## config.mk

```make
export PLATFORM = asap7
export DESIGN_NAME = dm_port_arbiter
export DESIGN_NICKNAME = d
export VERILOG_FILES = /design/src/rtl/dm_port_arbiter_pkg.sv /design/src/rtl/dm_port_arbiter_rr_arb2.sv /design/src/rtl/dm_port_arbiter.sv
export SDC_FILE = /design/constraint.sdc
export NUM_CORES = 1
export LEC_CHECK = 0
export ABC_CLOCK_PERIOD_IN_PS = 520
export BUFFER_PORTS_ARGS = -buffer_cell BUFx2_ASAP7_75t_R
export CAP_MARGIN = 30
export CORE_AREA = 1 1 21.1 21.3
export CORNER = TC
export CTS_BUF_LIST = BUFx4_ASAP7_75t_R BUFx8_ASAP7_75t_R BUFx16f_ASAP7_75t_R
export CTS_CLUSTER_SIZE = 20
export DETAILED_ROUTE_END_ITERATION = 6
export DIE_AREA = 0 0 22.1 22.3
export PLACE_DENSITY_LB_ADDON = 0.1
export SLEW_MARGIN = 20
export SYNTH_ARGS = -nofsm -noshare
export SYNTH_HDL_FRONTEND = slang
export SYNTH_SLANG_ARGS = --single-unit
export TNS_END_PERCENT = 10
```

## constraint.sdc

```tcl
# times in ps, capacitances in fF
create_clock -name clk -period 520 [get_ports clk]
set_clock_uncertainty 10 [all_clocks]
set_input_delay 104 -clock clk [delete_from_list [all_inputs] [get_ports clk]]
set_output_delay 104 -clock clk [all_outputs]
set_load 1 [all_outputs]
```

## src/rtl/dm_port_arbiter_pkg.sv

```systemverilog
// Shared definitions for the two-port data-memory arbiter: FSM state encoding,
// the full-word byte-enable constant and the partial-write lane merge.
package dm_port_arbiter_pkg;

    typedef enum logic [1:0] {
        ST_IDLE   = 2'd0,
        ST_ACCESS = 2'd1,
        ST_RMW_WR = 2'd2,
        ST_ACK    = 2'd3
    } state_e;

    localparam logic [3:0] BE_FULL  = 4'b1111;
    localparam logic [3:0] BE_EMPTY = 4'b0000;

    // Per byte lane: take the write data where enabled, otherwise keep the stored byte.
    function automatic logic [31:0] merge_lanes(input logic [3:0]  be,
                                                input logic [31:0] wdata,
                                                input logic [31:0] rdata);
        logic [31:0] merged;
        merged = 32'h0000_0000;
        for (int i = 0; i < 4; i++) begin
            merged[8*i +: 8] = be[i] ? wdata[8*i +: 8] : rdata[8*i +: 8];
        end
        return merged;
    endfunction

endpackage

```

## src/rtl/dm_port_arbiter_rr_arb2.sv

```systemverilog
// Combinational two-way pick. On a tie the port that did not win last time is
// chosen, unless fixed priority is selected, in which case port 0 always wins.
module rr_arb2 (
    input  logic req0,
    input  logic req1,
    input  logic last_grant,
    input  logic prio_mode,
    output logic winner,
    output logic valid
);

    // Winner selection; winner is only meaningful while valid is high.
    always_comb begin
        valid  = req0 | req1;
        winner = 1'b0;
        if (req0 && req1) begin
            winner = prio_mode ? 1'b0 : ~last_grant;
        end else if (req1) begin
            winner = 1'b1;
        end else begin
            winner = 1'b0;
        end
    end

endmodule

```

## src/rtl/dm_port_arbiter.sv

```systemverilog
// Arbitrates the single-port word data memory between the CPU (port 0) and the
// DMA/loader (port 1); partial writes are carried out as read-modify-write.
module dm_port_arbiter
    import dm_port_arbiter_pkg::*;
#(
    parameter int PRIO_MODE = 0
) (
    input  logic        clk,
    input  logic        reset,
    input  logic        req0,
    input  logic        req1,
    input  logic        we0,
    input  logic        we1,
    input  logic [3:0]  be0,
    input  logic [3:0]  be1,
    input  logic [31:0] addr0,
    input  logic [31:0] addr1,
    input  logic [31:0] wdata0,
    input  logic [31:0] wdata1,
    output logic        gnt0,
    output logic        gnt1,
    output logic        ack0,
    output logic        ack1,
    output logic [31:0] rdata0,
    output logic [31:0] rdata1,
    output logic        busy,
    output logic        mem_we,
    output logic [31:0] mem_addr,
    output logic [31:0] mem_wdata,
    input  logic [31:0] mem_rdata
);

    localparam logic PRIO_BIT = (PRIO_MODE != 0);

    state_e      state_q, state_d;
    logic        owner_q, owner_d;
    logic        last_grant_q, last_grant_d;
    logic        we_q, we_d;
    logic [3:0]  be_q, be_d;
    logic [31:0] mem_addr_q, mem_addr_d;
    logic [31:0] mem_wdata_q, mem_wdata_d;
    logic        mem_we_q, mem_we_d;
    logic        gnt0_q, gnt0_d, gnt1_q, gnt1_d;
    logic        ack0_q, ack0_d, ack1_q, ack1_d;
    logic [31:0] rdata0_q, rdata0_d, rdata1_q, rdata1_d;
    logic        busy_q, busy_d;

    logic        winner_s, valid_s;
    logic        sel_we_s;
    logic [3:0]  sel_be_s;
    logic [31:0] sel_addr_s, sel_wdata_s;
    logic        addr_lsb_unused_s;

    rr_arb2 u_rr_arb2 (
        .req0       (req0),
        .req1       (req1),
        .last_grant (last_grant_q),
        .prio_mode  (PRIO_BIT),
        .winner     (winner_s),
        .valid      (valid_s)
    );

    assign sel_we_s          = winner_s ? we1    : we0;
    assign sel_be_s          = winner_s ? be1    : be0;
    assign sel_addr_s        = winner_s ? addr1  : addr0;
    assign sel_wdata_s       = winner_s ? wdata1 : wdata0;
    // Memory is word-addressed; the byte offset only matters through be.
    assign addr_lsb_unused_s = ^{addr0[1:0], addr1[1:0]};

    // Next-state and next-output logic; every output is a flop.
    always_comb begin
        state_d      = state_q;
        owner_d      = owner_q;
        last_grant_d = last_grant_q;
        we_d         = we_q;
        be_d         = be_q;
        mem_addr_d   = mem_addr_q;
        mem_wdata_d  = mem_wdata_q;
        mem_we_d     = 1'b0;
        gnt0_d       = gnt0_q;
        gnt1_d       = gnt1_q;
        ack0_d       = 1'b0;
        ack1_d       = 1'b0;
        rdata0_d     = rdata0_q;
        rdata1_d     = rdata1_q;
        case (state_q)
            ST_IDLE: begin
                if (valid_s) begin
                    owner_d      = winner_s;
                    last_grant_d = winner_s;
                    we_d         = sel_we_s;
                    be_d         = sel_be_s;
                    mem_addr_d   = {sel_addr_s[31:2], 2'b00};
                    mem_wdata_d  = sel_wdata_s;
                    mem_we_d     = sel_we_s && (sel_be_s == BE_FULL);
                    gnt0_d       = ~winner_s;
                    gnt1_d       = winner_s;
                    state_d      = ST_ACCESS;
                end else begin
                    state_d = ST_IDLE;
                end
            end
            ST_ACCESS: begin
                if (!we_q) begin
                    if (owner_q) begin
                        rdata1_d = mem_rdata;
                    end else begin
                        rdata0_d = mem_rdata;
                    end
                    ack0_d  = ~owner_q;
                    ack1_d  = owner_q;
                    state_d = ST_ACK;
                end else if ((be_q == BE_FULL) || (be_q == BE_EMPTY)) begin
                    ack0_d  = ~owner_q;
                    ack1_d  = owner_q;
                    state_d = ST_ACK;
                end else begin
                    mem_wdata_d = merge_lanes(be_q, mem_wdata_q, mem_rdata);
                    mem_we_d    = 1'b1;
                    state_d     = ST_RMW_WR;
                end
            end
            ST_RMW_WR: begin
                ack0_d  = ~owner_q;
                ack1_d  = owner_q;
                state_d = ST_ACK;
            end
            ST_ACK: begin
                gnt0_d  = 1'b0;
                gnt1_d  = 1'b0;
                state_d = ST_IDLE;
            end
            default: begin
                gnt0_d  = 1'b0;
                gnt1_d  = 1'b0;
                state_d = ST_IDLE;
            end
        endcase
        busy_d = (state_d != ST_IDLE);
    end

    // State registers; reset low drops any in-flight RMW write and ack.
    always_ff @(posedge clk) begin
        if (!reset) begin
            state_q      <= ST_IDLE;
            owner_q      <= 1'b0;
            last_grant_q <= 1'b1;
            we_q         <= 1'b0;
            be_q         <= 4'b0000;
            mem_addr_q   <= 32'h0000_0000;
            mem_wdata_q  <= 32'h0000_0000;
            mem_we_q     <= 1'b0;
            gnt0_q       <= 1'b0;
            gnt1_q       <= 1'b0;
            ack0_q       <= 1'b0;
            ack1_q       <= 1'b0;
            rdata0_q     <= 32'h0000_0000;
            rdata1_q     <= 32'h0000_0000;
            busy_q       <= 1'b0;
        end else begin
            state_q      <= state_d;
            owner_q      <= owner_d;
            last_grant_q <= last_grant_d;
            we_q         <= we_d;
            be_q         <= be_d;
            mem_addr_q   <= mem_addr_d;
            mem_wdata_q  <= mem_wdata_d;
            mem_we_q     <= mem_we_d;
            gnt0_q       <= gnt0_d;
            gnt1_q       <= gnt1_d;
            ack0_q       <= ack0_d;
            ack1_q       <= ack1_d;
            rdata0_q     <= rdata0_d;
            rdata1_q     <= rdata1_d;
            busy_q       <= busy_d;
        end
    end

    assign gnt0      = gnt0_q;
    assign gnt1      = gnt1_q;
    assign ack0      = ack0_q;
    assign ack1      = ack1_q;
    assign rdata0    = rdata0_q;
    assign rdata1    = rdata1_q;
    assign busy      = busy_q;
    assign mem_we    = mem_we_q;
    assign mem_addr  = mem_addr_q;
    assign mem_wdata = mem_wdata_q;

endmodule

```

==> results of run 1 <==
worst max-delay path by stage:
stage	start	end	slack, ps	depth (start not counted)
floorplan	req0	mem_wdata[10]$_SDFFE_PN0P_	218	6
global placement	req0	mem_wdata[24]$_SDFFE_PN0P_	136	7
detailed placement	req0	mem_wdata[24]$_SDFFE_PN0P_	136	7
CTS	state_q[1]$_SDFF_PN0_	rdata0[15]$_SDFFE_PN0P_	148	6
global route	state_q[1]$_SDFF_PN0_	rdata1[17]$_SDFFE_PN0P_	133	6
finish	state_q[1]$_SDFF_PN0_	rdata1[18]$_SDFFE_PN0P_	148	6
layer usage:
| layer | track usage (%) | routed length (um) |
|---|---|---|
| M2 | 16.46 | 1276 |
| M3 | 13.08 | 1297 |
| M4 | 4.381 | 357 |
| M5 | 4.377 | 260 |
| M6 | 0 | 0 |
| M7 | 0 | 0 |
cells in the final DEF, fill, tap and decap left out, types with 3 or more instances in the layout:
master	instances
INVx2	3
BUFx4	3
OR3x1	9
AO222x2	12
BUFx3	10
INVx1	141
OA21x2	56
OA211x2	110
DFFHQNx1	141
AND2x2	86
AO32x1	20
BUFx2	300
AO21x2	8
NAND2x1	75
BUFx16f	21
NOR2x1	22
AO21x1	60
stage by stage:
step	total power, uW	utilization (%)	instance area [um2]
2_1_floorplan	744.5	-	99.39
3_3_place_gp	859.7	30.43	121.8
3_5_place_dp	859.1	30.43	121.8
4_1_cts	1322	32.49	130.1
5_1_grt	1354	32.49	130.1
6_report	1304	32.49	130.1
state kept, by name (all words and copies together), names as in the netlist:
name and count:
rdata0 32, owner_q 1, gnt1 1, be_q 4
last_grant_q 1, gnt0 1, state_q 2, ack0 1
ack1 1, mem_we 1, rdata1 32, we_q 1
mem_addr 30, mem_wdata 32, busy 1
cells by family after synthesis:
group                  Yosys count  share of synthesized area, %
AND/OR/NAND/NOR                198                         17.51
flip-flops                     141                         41.39
other                            1                       0.04403
AO/OA/AOI/OAI                  270                         29.88
buffers and inverters          205                         11.18
worst register-to-register path, stage by stage, from the launching register on:
cell,delay (ps)
DFFHQNx1,81
INVx1,39
OR3x1,42
OR2x2,54
BUFx3,69
NAND2x1,33
OA211x2,29
power groups by stage:
stage / Clock, uW / Sequential [uW] / Combinational (uW)
2_1_floorplan: 0 / 457 / 288
3_3_place_gp: 0 / 463 / 397
3_5_place_dp: 0 / 462 / 397
4_1_cts: 471 / 452 / 399
5_1_grt: 482 / 455 / 417
6_report: 462 / 452 / 390
cell type report:
class / count / area, um2
Clock buffer: 25 / 7.217
Inverter: 141 / 6.167
Fill cell: 2049 / 270.2
Sequential cell: 141 / 41.12
Clock inverter: 7 / 1.035
Tie cell: 2 / 0.08748
Timing Repair Buffer: 312 / 23.04
Multi-Input combinational cell: 468 / 47.08
Tap cell: 148 / 4.316
==> flow_summary.rst, run 1 <==
.. list-table::
   :header-rows: 1

   * - Metric
     - Value
   * - Site Rows
     - 74
   * - Summed negative setup slack over all endpoints
     - 0 ps
   * - Hold slack final
     - 19.97 ps
   * - Sequential share of the synthesized area
     - 41.39%
   * - Total net switching power
     - 380.3 uW
   * - Largest incremental delay on the critical path
     - 81 ps
   * - Detailed-placement wirelength estimate
     - about 2300 um
   * - Cell Area, Synth
     - 99.35 um2
   * - Routed wire length
     - ~3200 um
   * - Post-route fraction of the period consumed by the critical path
     - 71.46%
   * - Gates resized, CTS repair
     - 0
   * - Slew headroom
     - 47.70%
   * - Final GP Congestion
     - approximately 0.56
   * - Number of detailed-routing iterations run before antenna repair
     - 4
   * - Via count of the first global-routing pass
     - 7909
   * - # clock sinks
     - about 140
   * - Result of the run
     - finished clean
   * - Antenna diode instance count
     - 0
   * - Die H
     - around 22 um
   * - Post-synthesis area per instance
     - 0.1219 um2
   * - Slack of the worst reg-to-reg path
     - 148 ps
   * - CTS tree
     - built
   * - Min-Delay Endpoint
     - rdata0[12]$_SDFFE_PN0P_
   * - Die Footprint
     - 492.8 um2
   * - Starting utilization of the core area
     - 24.82%
   * - Total number of H-tree levels
     - 4
   * - Final cell count without fillers
     - 1244
   * - Logic gate share of total power
     - approximately 30%
   * - Biggest area contributors in the synthesized netlist
     - DFFHQNx1, OA211x2, AND2x2
   * - Hold depth
     - 2
   * - Critical Setup Path Class
     - reg2reg
   * - Cell at the root of the clock tree
     - BUFx4
   * - Number of pins exceeding their max-slew limit in the final report
     - 0
   * - Critical R2R Capture
     - rdata1[18]$_SDFFE_PN0P_
   * - RSZ-0062 raised after global routing
     - false
   * - Slew at the pin with the worst max-slew slack
     - 167.4 ps
   * - Sequential cell fraction of total power
     - roughly 35%
   * - Type of the most critical hold path
     - in2reg
   * - Clock network latency to the later pin of the worst-skew pair
     - 107 ps
   * - Routed Antenna Nets
     - 0
   * - Global-route usage over all layers
     - 7.687%
   * - Maximum number of pins on one net before global-route repair
     - slightly below 80
   * - Hold-fix buffers, CTS
     - 0
   * - Reg2reg start
     - state_q[1]$_SDFF_PN0_
   * - Setup bufs post-CTS
     - 0
   * - I/O pins
     - 308
   * - Biggest fanout along the worst timing path
     - 30
   * - Worst setup EP type
     - flip-flop
   * - First-pass GRT wire length
     - 4623 um
   * - Routed len/inst
     - 2.565 um
   * - Critical Path Source Type
     - flip-flop
   * - Area of the placeable core
     - 400.3 um2
   * - Max_cap viols
     - 0
   * - Path depth of the worst reg2reg path
     - 6
   * - Maximum buffer depth of the clock tree
     - 2
   * - Time the final worst path needs with I/O delays and setup
     - 371.6 ps
   * - Areal power density over the cells
     - 10030 nW/um2
   * - Arrival time at the worst endpoint
     - ~450 ps
   * - Total of flip-flops plus latches after synthesis
     - between 100 and 150
   * - Final setup violating endpoints
     - 0
   * - Buffering stage count on the worst path with inverters included
     - 2
   * - Worst-case setup slack after placement
     - 136.4 ps
   * - Top cell family by delay on the critical path
     - simple AND/OR/NAND/NOR gates
   * - Number of vias in the routed layout
     - 8209
   * - Port Buf Inserts
     - about 300
   * - Setup slack after layout
     - 148.4 ps
   * - Fraction of power spent switching nets
     - 29.16%
   * - Vias per cell
     - 6.599
   * - YS warnings
     - 1
   * - Number of endpoints with negative hold slack in the final report
     - 0
   * - Signed area change from the synthesized netlist to the final layout
     - 30.91%
   * - Post-synthesis instance total
     - 815
   * - Total CTS buffers
     - 17
   * - Critical path's slowest cell
     - DFFHQNx1
   * - Clock Pin Slew Worst Setup and Hold Paths
     - 16 ps
   * - Leakage power
     - roughly 0.12 uW
   * - Remaining DRCs
     - 0
   * - Most instantiated flip-flop cell in the synthesis netlist
     - DFFHQNx1
   * - Placed Cells incl. Taps
     - 1212
   * - List of most frequent post-synthesis cells
     - DFFHQNx1, INVx1, OA211x2, AND2x2, NAND2x1
   * - Number of unique standard cell types used by synthesis
     - 23
   * - Die extent in x
     - 22.10 um
   * - Yosys top cell by area
     - DFFHQNx1
   * - Hold wc startpoint
     - mem_rdata[12]
   * - Count of nets after finishing
     - 1257
   * - Top cell type's share of synthesized area
     - slightly above 40%
   * - Share of final-layout standard cells stronger than drive strength 1
     - between 50 and 60%
   * - Part of the power in the clock network
     - between 30% and 40%
   * - Synth async-reset ratio
     - 0%
   * - Cells along the critical path
     - INVx1, OR3x1, OR2x2, BUFx3, NAND2x1, OA211x2
   * - Congestion Overflow GR
     - 0
   * - FMAX
     - 2.691 GHz
   * - Count of routing violations after the opening detailed-route iteration
     - 134
   * - Pint
     - approximately 920 uW
   * - Worst endpoint required time
     - 602 ps
   * - Highest ir drop seen on vdd
     - roughly 3000 uV
Note: power is estimated with default switching activity, not from simulation.
==> run 2: changes to the inputs <==
--- a/config.mk
+++ b/config.mk
@@ -5,7 +5,7 @@
 export SDC_FILE = /design/constraint.sdc
 export NUM_CORES = 1
 export LEC_CHECK = 0
-export ABC_CLOCK_PERIOD_IN_PS = 520
+export ABC_CLOCK_PERIOD_IN_PS = 390
 export BUFFER_PORTS_ARGS = -buffer_cell BUFx2_ASAP7_75t_R
 export CAP_MARGIN = 30
 export CORE_AREA = 1 1 21.1 21.3
==> constraint.sdc (replaced) <==
# times in ps, capacitances in fF
create_clock -name clk -period 390 [get_ports clk]
set_clock_uncertainty 10 [all_clocks]
set_input_delay 78 -clock clk [delete_from_list [all_inputs] [get_ports clk]]
set_output_delay 78 -clock clk [all_outputs]
set_load 1 [all_outputs]
==> run 2 against run 1 <==
Effect of this change: wire length is 0.72% higher; sequential cell count stayed put; non-clock buffer count is 70 higher; power is 34% higher; global-route usage is 0.069 points higher; maximum frequency is 13% higher; critical path type unchanged; largest cell class unchanged; largest power group unchanged.
==> flow_summary.rst, run 2 (synthesis results as in run 1) <==
.. list-table::
   :header-rows: 1

   * - Metric
     - Value
   * - Clock network latency to the later pin of the worst-skew pair
     - 107 ps (about the same)
   * - Time the final worst path needs with I/O delays and setup
     - 329.2 ps (-42.40 ps)
   * - Worst endpoint required time
     - 479 ps (-123 ps)
   * - Via count of the first global-routing pass
     - 8101 (+2.4%)
   * - Count of routing violations after the opening detailed-route iteration
     - 142 (+6.0%)
   * - Cell at the root of the clock tree
     - BUFx4
   * - Routed wire length
     - 3214 um (+0.72%)
   * - Arrival time at the worst endpoint
     - 418 ps (-36 ps)
   * - Antenna diode instance count
     - 0 (unchanged)
   * - Starting utilization of the core area
     - 24.82% (unchanged)
   * - Critical Setup Path Class
     - reg2reg
   * - Slew at the pin with the worst max-slew slack
     - 140.6 ps (-26.81 ps)
   * - Total number of H-tree levels
     - 4 (unchanged)
   * - Critical Path Source Type
     - flip-flop
   * - Power consumption
     - 1750 uW (+34%)
   * - First-pass GRT wire length
     - 4691 um (+1.5%)
   * - Maximum number of pins on one net before global-route repair
     - 77 (-2.5%)
   * - RSZ-0062 raised after global routing
     - false
   * - Slack of the worst reg-to-reg path
     - 61 ps (-88 ps)
   * - Global-route usage over all layers
     - 7.756% (+0.069 points)
   * - Detailed-placement wirelength estimate
     - 2343 um (+0.58%)
   * - Share of the core filled with cells
     - 33.72% (+1.2 points)
   * - Die extent in x
     - 22.10 um (unchanged)
   * - Areal power density over the cells
     - 12960 nW/um2 (+29%)
   * - Leakage power
     - 0.1284 uW (+4.5%)
   * - Reg2reg start
     - state_q[0]$_SDFF_PN0_
   * - Commonest non-fill, non-tap cell in the layout
     - BUFx2
   * - Path depth of the worst reg2reg path
     - 6 (unchanged)
   * - Slew headroom
     - 56.08% (+8.4 points)
   * - DR WL M4
     - 311 um (-13%)
   * - Setup bufs post-CTS
     - 0 (unchanged)
   * - Max_cap viols
     - 0 (unchanged)
   * - Routed len/inst
     - 2.448 um (-4.6%)
   * - Highest ir drop seen on vdd
     - 4258 uV (+38%)
   * - Site Rows
     - 74 (unchanged)
   * - Final setup violating endpoints
     - 0 (unchanged)
   * - Final GP Congestion
     - 0.5601 (+0.88%)
   * - Hold-fix buffers, CTS
     - 53 (+53)
   * - Post-route fraction of the period consumed by the critical path
     - 84.40% (+13 points)
   * - Hold wc startpoint
     - addr0[20]
   * - Final cell count without fillers
     - 1313 (+5.5%)
   * - Signed area change from the synthesized netlist to the final layout
     - 35.85%
   * - Type of the most critical hold path
     - in2reg
   * - Critical path launch point
     - state_q[0]$_SDFF_PN0_
   * - Total CTS buffers
     - 17 (unchanged)
   * - Die Footprint
     - 492.8 um2 (unchanged)
   * - Min-Delay Endpoint
     - mem_addr[20]$_SDFFE_PN0P_
   * - Routed Antenna Nets
     - 0 (unchanged)
   * - # clock sinks
     - 141 (unchanged)
   * - FMAX
     - 3.038 GHz (+13%)
   * - Critical R2R Capture
     - mem_wdata[30]$_SDFFE_PN0P_
   * - Placed Cells incl. Taps
     - 1217 (+0.41%)
   * - Port Buf Inserts
     - 301 (unchanged)
   * - Congestion Overflow GR
     - 0 (unchanged)
   * - Hold depth
     - 3 (+1)
   * - Summed negative setup slack over all endpoints
     - 0 ps (unchanged)
   * - I/O pins
     - 308 (unchanged)
   * - Count of nets after finishing
     - 1327 (+5.6%)
   * - Result of the run
     - finished clean
   * - CTS tree
     - built
   * - Wire length on M3
     - 1362 um (+5.0%)
   * - Clock Pin Slew Worst Setup and Hold Paths
     - 14 ps (about the same)
   * - Remaining DRCs
     - 0 (unchanged)
   * - Number of endpoints with negative hold slack in the final report
     - 0 (unchanged)
   * - Share of final-layout standard cells stronger than drive strength 1
     - 59.06% (+2.6 points)
   * - Die H
     - 22.30 um (unchanged)
   * - Commonest cells after routing, fill and taps aside
     - BUFx2, INVx1, DFFHQNx1
   * - Vias per cell
     - 6.528 (-1.1%)
   * - Worst setup EP type
     - flip-flop
   * - Area of the placeable core
     - 400.3 um2 (unchanged)
   * - Total routed wire length on the M2 layer
     - 1314 um (+3.0%)
   * - Maximum buffer depth of the clock tree
     - 2 (unchanged)
   * - Gates resized, CTS repair
     - 0 (unchanged)
   * - Number of pins exceeding their max-slew limit in the final report
     - 0 (unchanged)
   * - Number of vias in the routed layout
     - 8571 (+4.4%)
   * - Biggest fanout along the worst timing path
     - 13 (-57%)
   * - Number of detailed-routing iterations run before antenna repair
     - 4 (unchanged)
[run 2: per-stage QoR]
| stage | hold slack [ps] | worst slack, ps | instance area, um2 |
|---|---|---|---|
| floorplan | 52.41 | 111.2 | 99.39 |
| global placement | 57.07 | 61.83 | 122.5 |
| detailed placement | 56.30 | 59.16 | 122.5 |
| CTS | 0.01012 | 55.05 | 134.1 |
| global route | 0.01479 | 44.12 | 135.0 |
| finish | 4.693 | 60.82 | 135.0 |
[run 2: critical path: stages, from the launching register on]
cell	delay, ps
DFFHQNx1	82
INVx1	35
NAND2x1	36
BUFx3	41
OA211x2	47
OA211x2	44
AO21x1	23
[run 2: worst max path at each step]
stage | end | slack, ps | depth (start not counted)
after floorplan | rdata1[10]$_SDFFE_PN0P_ | 111 | 8
after global placement | mem_wdata[30]$_SDFFE_PN0P_ | 62 | 6
after detailed placement | mem_wdata[30]$_SDFFE_PN0P_ | 59 | 6
after CTS | mem_wdata[30]$_SDFFE_PN0P_ | 55 | 6
after global routing | mem_wdata[30]$_SDFFE_PN0P_ | 44 | 6
final | mem_wdata[30]$_SDFFE_PN0P_ | 61 | 6
[run 2: metal layers]
metal  GRT usage, %  share of wire, %  vias to the layer above
M3            13.48                42                      484
M7                0                 0                        -
M5            3.956               7.0                        2
M2            17.27                41                     4514
M1                -                 -                     3399
M6                0                 0                        0
M4            3.770               9.7                      172
[run 2: layout make-up]
class | count | area (um2)
Fill cell | 1988 | 265.3
Clock buffer | 26 | 7.392
Clock inverter | 5 | 0.3645
Sequential cell | 141 | 41.12
Timing Repair Buffer | 382 | 28.45
Tie cell | 2 | 0.08748
Inverter | 141 | 6.167
Tap cell | 148 | 4.316
Multi-Input combinational cell | 468 | 47.08
[run 2: power breakdown]
part / total, uW / switching (uW) / internal [uW]
clock network: 611 / 203 / 408
registers: 601 / 40.3 / 561
logic: 538 / 258 / 281
==> run 3: changes to the inputs <==
--- a/config.mk
+++ b/config.mk
@@ -5,15 +5,16 @@
 export SDC_FILE = /design/constraint.sdc
 export NUM_CORES = 1
 export LEC_CHECK = 0
-export ABC_CLOCK_PERIOD_IN_PS = 390
+export ABC_AREA = 1
+export ABC_CLOCK_PERIOD_IN_PS = 280
 export BUFFER_PORTS_ARGS = -buffer_cell BUFx2_ASAP7_75t_R
 export CAP_MARGIN = 30
-export CORE_AREA = 1 1 21.1 21.3
+export CORE_AREA = 1 1 22.2 22.4
 export CORNER = TC
 export CTS_BUF_LIST = BUFx4_ASAP7_75t_R BUFx8_ASAP7_75t_R BUFx16f_ASAP7_75t_R
 export CTS_CLUSTER_SIZE = 20
 export DETAILED_ROUTE_END_ITERATION = 6
-export DIE_AREA = 0 0 22.1 22.3
+export DIE_AREA = 0 0 23.2 23.4
 export PLACE_DENSITY_LB_ADDON = 0.1
 export SLEW_MARGIN = 20
 export SYNTH_ARGS = -nofsm -noshare
==> constraint.sdc (replaced) <==
# times in ps, capacitances in fF
create_clock -name clk -period 280 [get_ports clk]
set_clock_uncertainty 10 [all_clocks]
set_input_delay 56 -clock clk [delete_from_list [all_inputs] [get_ports clk]]
set_output_delay 56 -clock clk [all_outputs]
set_load 1 [all_outputs]
==> run 3 against run 2 <==
Effect of this change: maximum frequency grew 21%; via count grew 21%; combinational power grew 130%; register-to-register slack lost 54 ps; power grew 67%; wire length grew 12%; global-route usage grew 0.29 points; synthesized area grew 11%; count of clock-buffer cells in the layout grew 1; worst setup slack lost 54 ps; critical path depth grew 3; sequential share of layout area shrank 6.8 points; critical endpoint is now be_q[1]$_SDFFE_PN0P_.
==> flow_summary.rst, run 3 <==
.. list-table::
   :header-rows: 1

   * - Metric
     - Value
   * - CTS tree
     - built
   * - Number of vias in the routed layout
     - 10350 (+21%)
   * - Summed negative setup slack over all endpoints
     - 0 ps (unchanged)
   * - Cell at the root of the clock tree
     - BUFx4
   * - # clock sinks
     - 141 (unchanged)
   * - FMAX
     - 3.662 GHz (+21%)
   * - Critical path's slowest cell
     - DFFHQNx1
   * - Post-synthesis area per instance
     - 0.1165 um2 (-4.5%)
   * - Remaining DRCs
     - 0 (unchanged)
   * - Biggest fanout along the worst timing path
     - 6 (-7)
   * - Buffering stage count on the worst path with inverters included
     - 5 (+3)
   * - Routed wire length
     - 3608 um (+12%)
   * - Total CTS buffers
     - 17 (unchanged)
   * - Slew headroom
     - 62.59% (+6.5 points)
   * - Hold wc startpoint
     - mem_rdata[14]
   * - Number of endpoints with negative hold slack in the final report
     - 0 (unchanged)
   * - Placed Cells incl. Taps
     - 1390 (+14%)
   * - Yosys top cell by area
     - DFFHQNx1
   * - Signed area change from the synthesized netlist to the final layout
     - 57.29%
   * - Maximum buffer depth of the clock tree
     - 2 (unchanged)
   * - Count of nets after finishing
     - 1792 (+35%)
   * - Worst-case setup slack after placement
     - -19.83 ps (-78.99 ps)
   * - Number of pins exceeding their max-slew limit in the final report
     - 0 (unchanged)
   * - Path length in cells of the critical path
     - 9 (+3)
   * - Port Buf Inserts
     - 301 (unchanged)
   * - Clock Pin Slew Worst Setup and Hold Paths
     - 14 ps (about the same)
   * - Setup crit end
     - be_q[1]$_SDFFE_PN0P_
   * - Highest ir drop seen on vdd
     - 6327 uV (+49%)
   * - Routed len/inst
     - 2.020 um (-17%)
   * - Post-synthesis instance total
     - 947 (+16%)
   * - Post-Place Cell Area
     - 138.4 um2 (+13%)
   * - YS warnings
     - 1 (unchanged)
   * - Most frequent cell after synthesis
     - INVx1
   * - Largest incremental delay on the critical path
     - 62 ps (-20 ps)
   * - Die extent in x
     - 23.20 um (+5.0%)
   * - Final cell count without fillers
     - 1786 (+36%)
   * - Global-route usage over all layers
     - 8.049% (+0.29 points)
   * - Slack of the worst reg-to-reg path
     - 7 ps (-54 ps)
   * - Vias per cell
     - 5.797 (-11%)
   * - Detailed-placement wirelength estimate
     - 2645 um (+13%)
   * - Reg2reg start
     - state_q[0]$_SDFF_PN0_
   * - Time the final worst path needs with I/O delays and setup
     - 273.1 ps (-56.10 ps)
   * - Final setup violating endpoints
     - 0 (unchanged)
   * - Most instantiated flip-flop cell in the synthesis netlist
     - DFFHQNx1
   * - List of most frequent post-synthesis cells
     - INVx1, NAND2x1, DFFHQNx1, AOI21x1, OAI21x1
   * - Number of detailed-routing iterations run before antenna repair
     - 4 (unchanged)
   * - Share of final-layout standard cells stronger than drive strength 1
     - 53.25% (-5.8 points)
   * - Routed Antenna Nets
     - 0 (unchanged)
   * - Number of unique standard cell types used by synthesis
     - 22 (-4.3%)
   * - Site Rows
     - 78 (+5.4%)
   * - Congestion Overflow GR
     - 0 (unchanged)
   * - Power consumption
     - 2914 uW (+67%)
   * - Setup slack after layout
     - 6.929 ps (-53.90 ps)
   * - Antenna diode instance count
     - 0 (unchanged)
   * - Areal power density over the cells
     - 16800 nW/um2 (+30%)
   * - Commonest non-fill, non-tap cell in the layout
     - BUFx2
   * - Area of the placeable core
     - 445.8 um2 (+11%)
   * - Count of routing violations after the opening detailed-route iteration
     - 144 (+1.4%)
   * - Post-layout instance area
     - 173.5 um2 (+29%)
   * - Die H
     - 23.40 um (+4.9%)
   * - Top cell type's share of synthesized area
     - 37.28% (-4.1 points)
   * - Biggest area contributors in the synthesized netlist
     - DFFHQNx1, NAND2x1, AOI21x1
   * - Critical Setup Path Class
     - reg2reg
   * - Slew at the pin with the worst max-slew slack
     - 119.7 ps (-20.85 ps)
   * - Final GP Congestion
     - 0.5451 (-2.7%)
   * - Critical R2R Capture
     - be_q[1]$_SDFFE_PN0P_
   * - Die Footprint
     - 542.9 um2 (+10%)
   * - Cells along the critical path
     - BUFx3, NAND2x2, AOI21x1, BUFx6f, INVx4, BUFx6f, AO21x1, AOI21x1, BUFx2
   * - Post-route fraction of the period consumed by the critical path
     - 97.53% (+13 points)
   * - Clock network latency to the later pin of the worst-skew pair
     - 109 ps (+3 ps)
   * - Top cell family by delay on the critical path
     - buffers and inverters
   * - Path depth of the worst reg2reg path
     - 9 (+3)
   * - Via count of the first global-routing pass
     - 9796 (+21%)
   * - First-pass GRT wire length
     - 5356 um (+14%)
   * - Arrival time at the worst endpoint
     - 358 ps (-60 ps)
   * - Cell Area, Synth
     - 110.3 um2 (+11%)
   * - Leakage power
     - 0.1593 uW (+24%)
   * - Max_cap viols
     - 0 (unchanged)
   * - RSZ-0062 raised after global routing
     - true
   * - Result of the run
     - finished clean
   * - Critical path launch point
     - state_q[0]$_SDFF_PN0_
   * - Worst endpoint required time
     - 365 ps (-114 ps)
   * - Critical Path Source Type
     - flip-flop
   * - Maximum number of pins on one net before global-route repair
     - 66 (-14%)
   * - Total number of H-tree levels
     - 4 (unchanged)
   * - Sequential share of the synthesized area
     - 37.28% (-4.1 points)
   * - Commonest cells after routing, fill and taps aside
     - BUFx2, INVx1, NAND2x1
   * - Worst setup EP type
     - flip-flop
   * - Total of flip-flops plus latches after synthesis
     - 141 (unchanged)
   * - Type of the most critical hold path
     - in2reg
   * - I/O pins
     - 308 (unchanged)
   * - Synth async-reset ratio
     - 0% (unchanged)
   * - Starting utilization of the core area
     - 24.74% (-0.078 points)
[run 3: cell count changes in the layout (fill, tap and decap cells not counted), sizes merged, moves of 66 or more]
cell / before / now
NAND2: 75 / 158
BUF: 408 / 743
AND2: 86 / 2
INV: 146 / 221
OAI21: 2 / 68
AOI21: 0 / 82
[run 3: where the power goes]
| group | total, uW | switching, uW | internal (uW) |
|---|---|---|---|
| sequential | 885 | 48.7 | 836 |
| combinational | 1240 | 665 | 575 |
| clock | 789 | 274 | 515 |
[run 3: layout make-up]
class,instances,area (um2)
clock inverter,4,0.3062
timing repair buffer,716,55.86
fill,2301,272.3
clock buffer,27,6.765
inverter,217,9.783
tap,156,4.549
sequential,141,41.13
tie,2,0.08748
multi-input combinational,523,55.01
[run 3: cells by family after synthesis]
family	Yosys count	share of synthesized area (%)
compound gates	276	29.19
buf+inv	282	12.99
flops	141	37.28
other cells	1	0.03966
simple gates	247	20.50
[run 3: worst min path at each step]
stage / end / slack [ps] / cells past startpoint
floorplan: ack1$_SDFF_PN0_ / 46 / 1
global placement: ack1$_SDFF_PN0_ / 52 / 1
detailed placement: ack1$_SDFF_PN0_ / 52 / 1
CTS: mem_wdata[3]$_SDFFE_PN0P_ / -19 / 5
global route: mem_addr[5]$_SDFFE_PN0P_ / -0.06 / 6
finish: mem_wdata[14]$_SDFFE_PN0P_ / 5 / 6
[run 3: timing repair]
item	4_1_cts	5_1_grt
gates cloned	0	0
gates resized for setup	3	40
pin swaps	3	35
hold buffers	286	67
setup buffers	3	9
setup endpoints to repair	95	111
hold endpoints to repair	137	62
[run 3: per-layer routing]
metal  global-route usage (%)  up-vias  routed length (um)
M7                          0        -                   0
M5                      2.915        0                 168
M6                          0        0                   0
M2                      17.97     5405                1490
M3                      14.67      485                1597
M1                          -     4309                   -
M4                      4.216      154                 351
[run 3: worst reg2reg max path, delay by kind of cell (launching register included)]
family	cells	stage delay (ps)
buffers and inverters	5	105
AO/OA/AOI/OAI	3	72
flip-flops	1	62
AND/OR/NAND/NOR	1	10
[run 3: per-stage QoR]
stage / utilization (%) / hold WS (ps)
after CTS: 37.40 / -18.71
after detailed placement: 31.04 / 51.61
after global routing: 38.92 / -0.06244
after global placement: 31.04 / 52.20
final: 38.92 / 4.528
after floorplan: - / 45.97
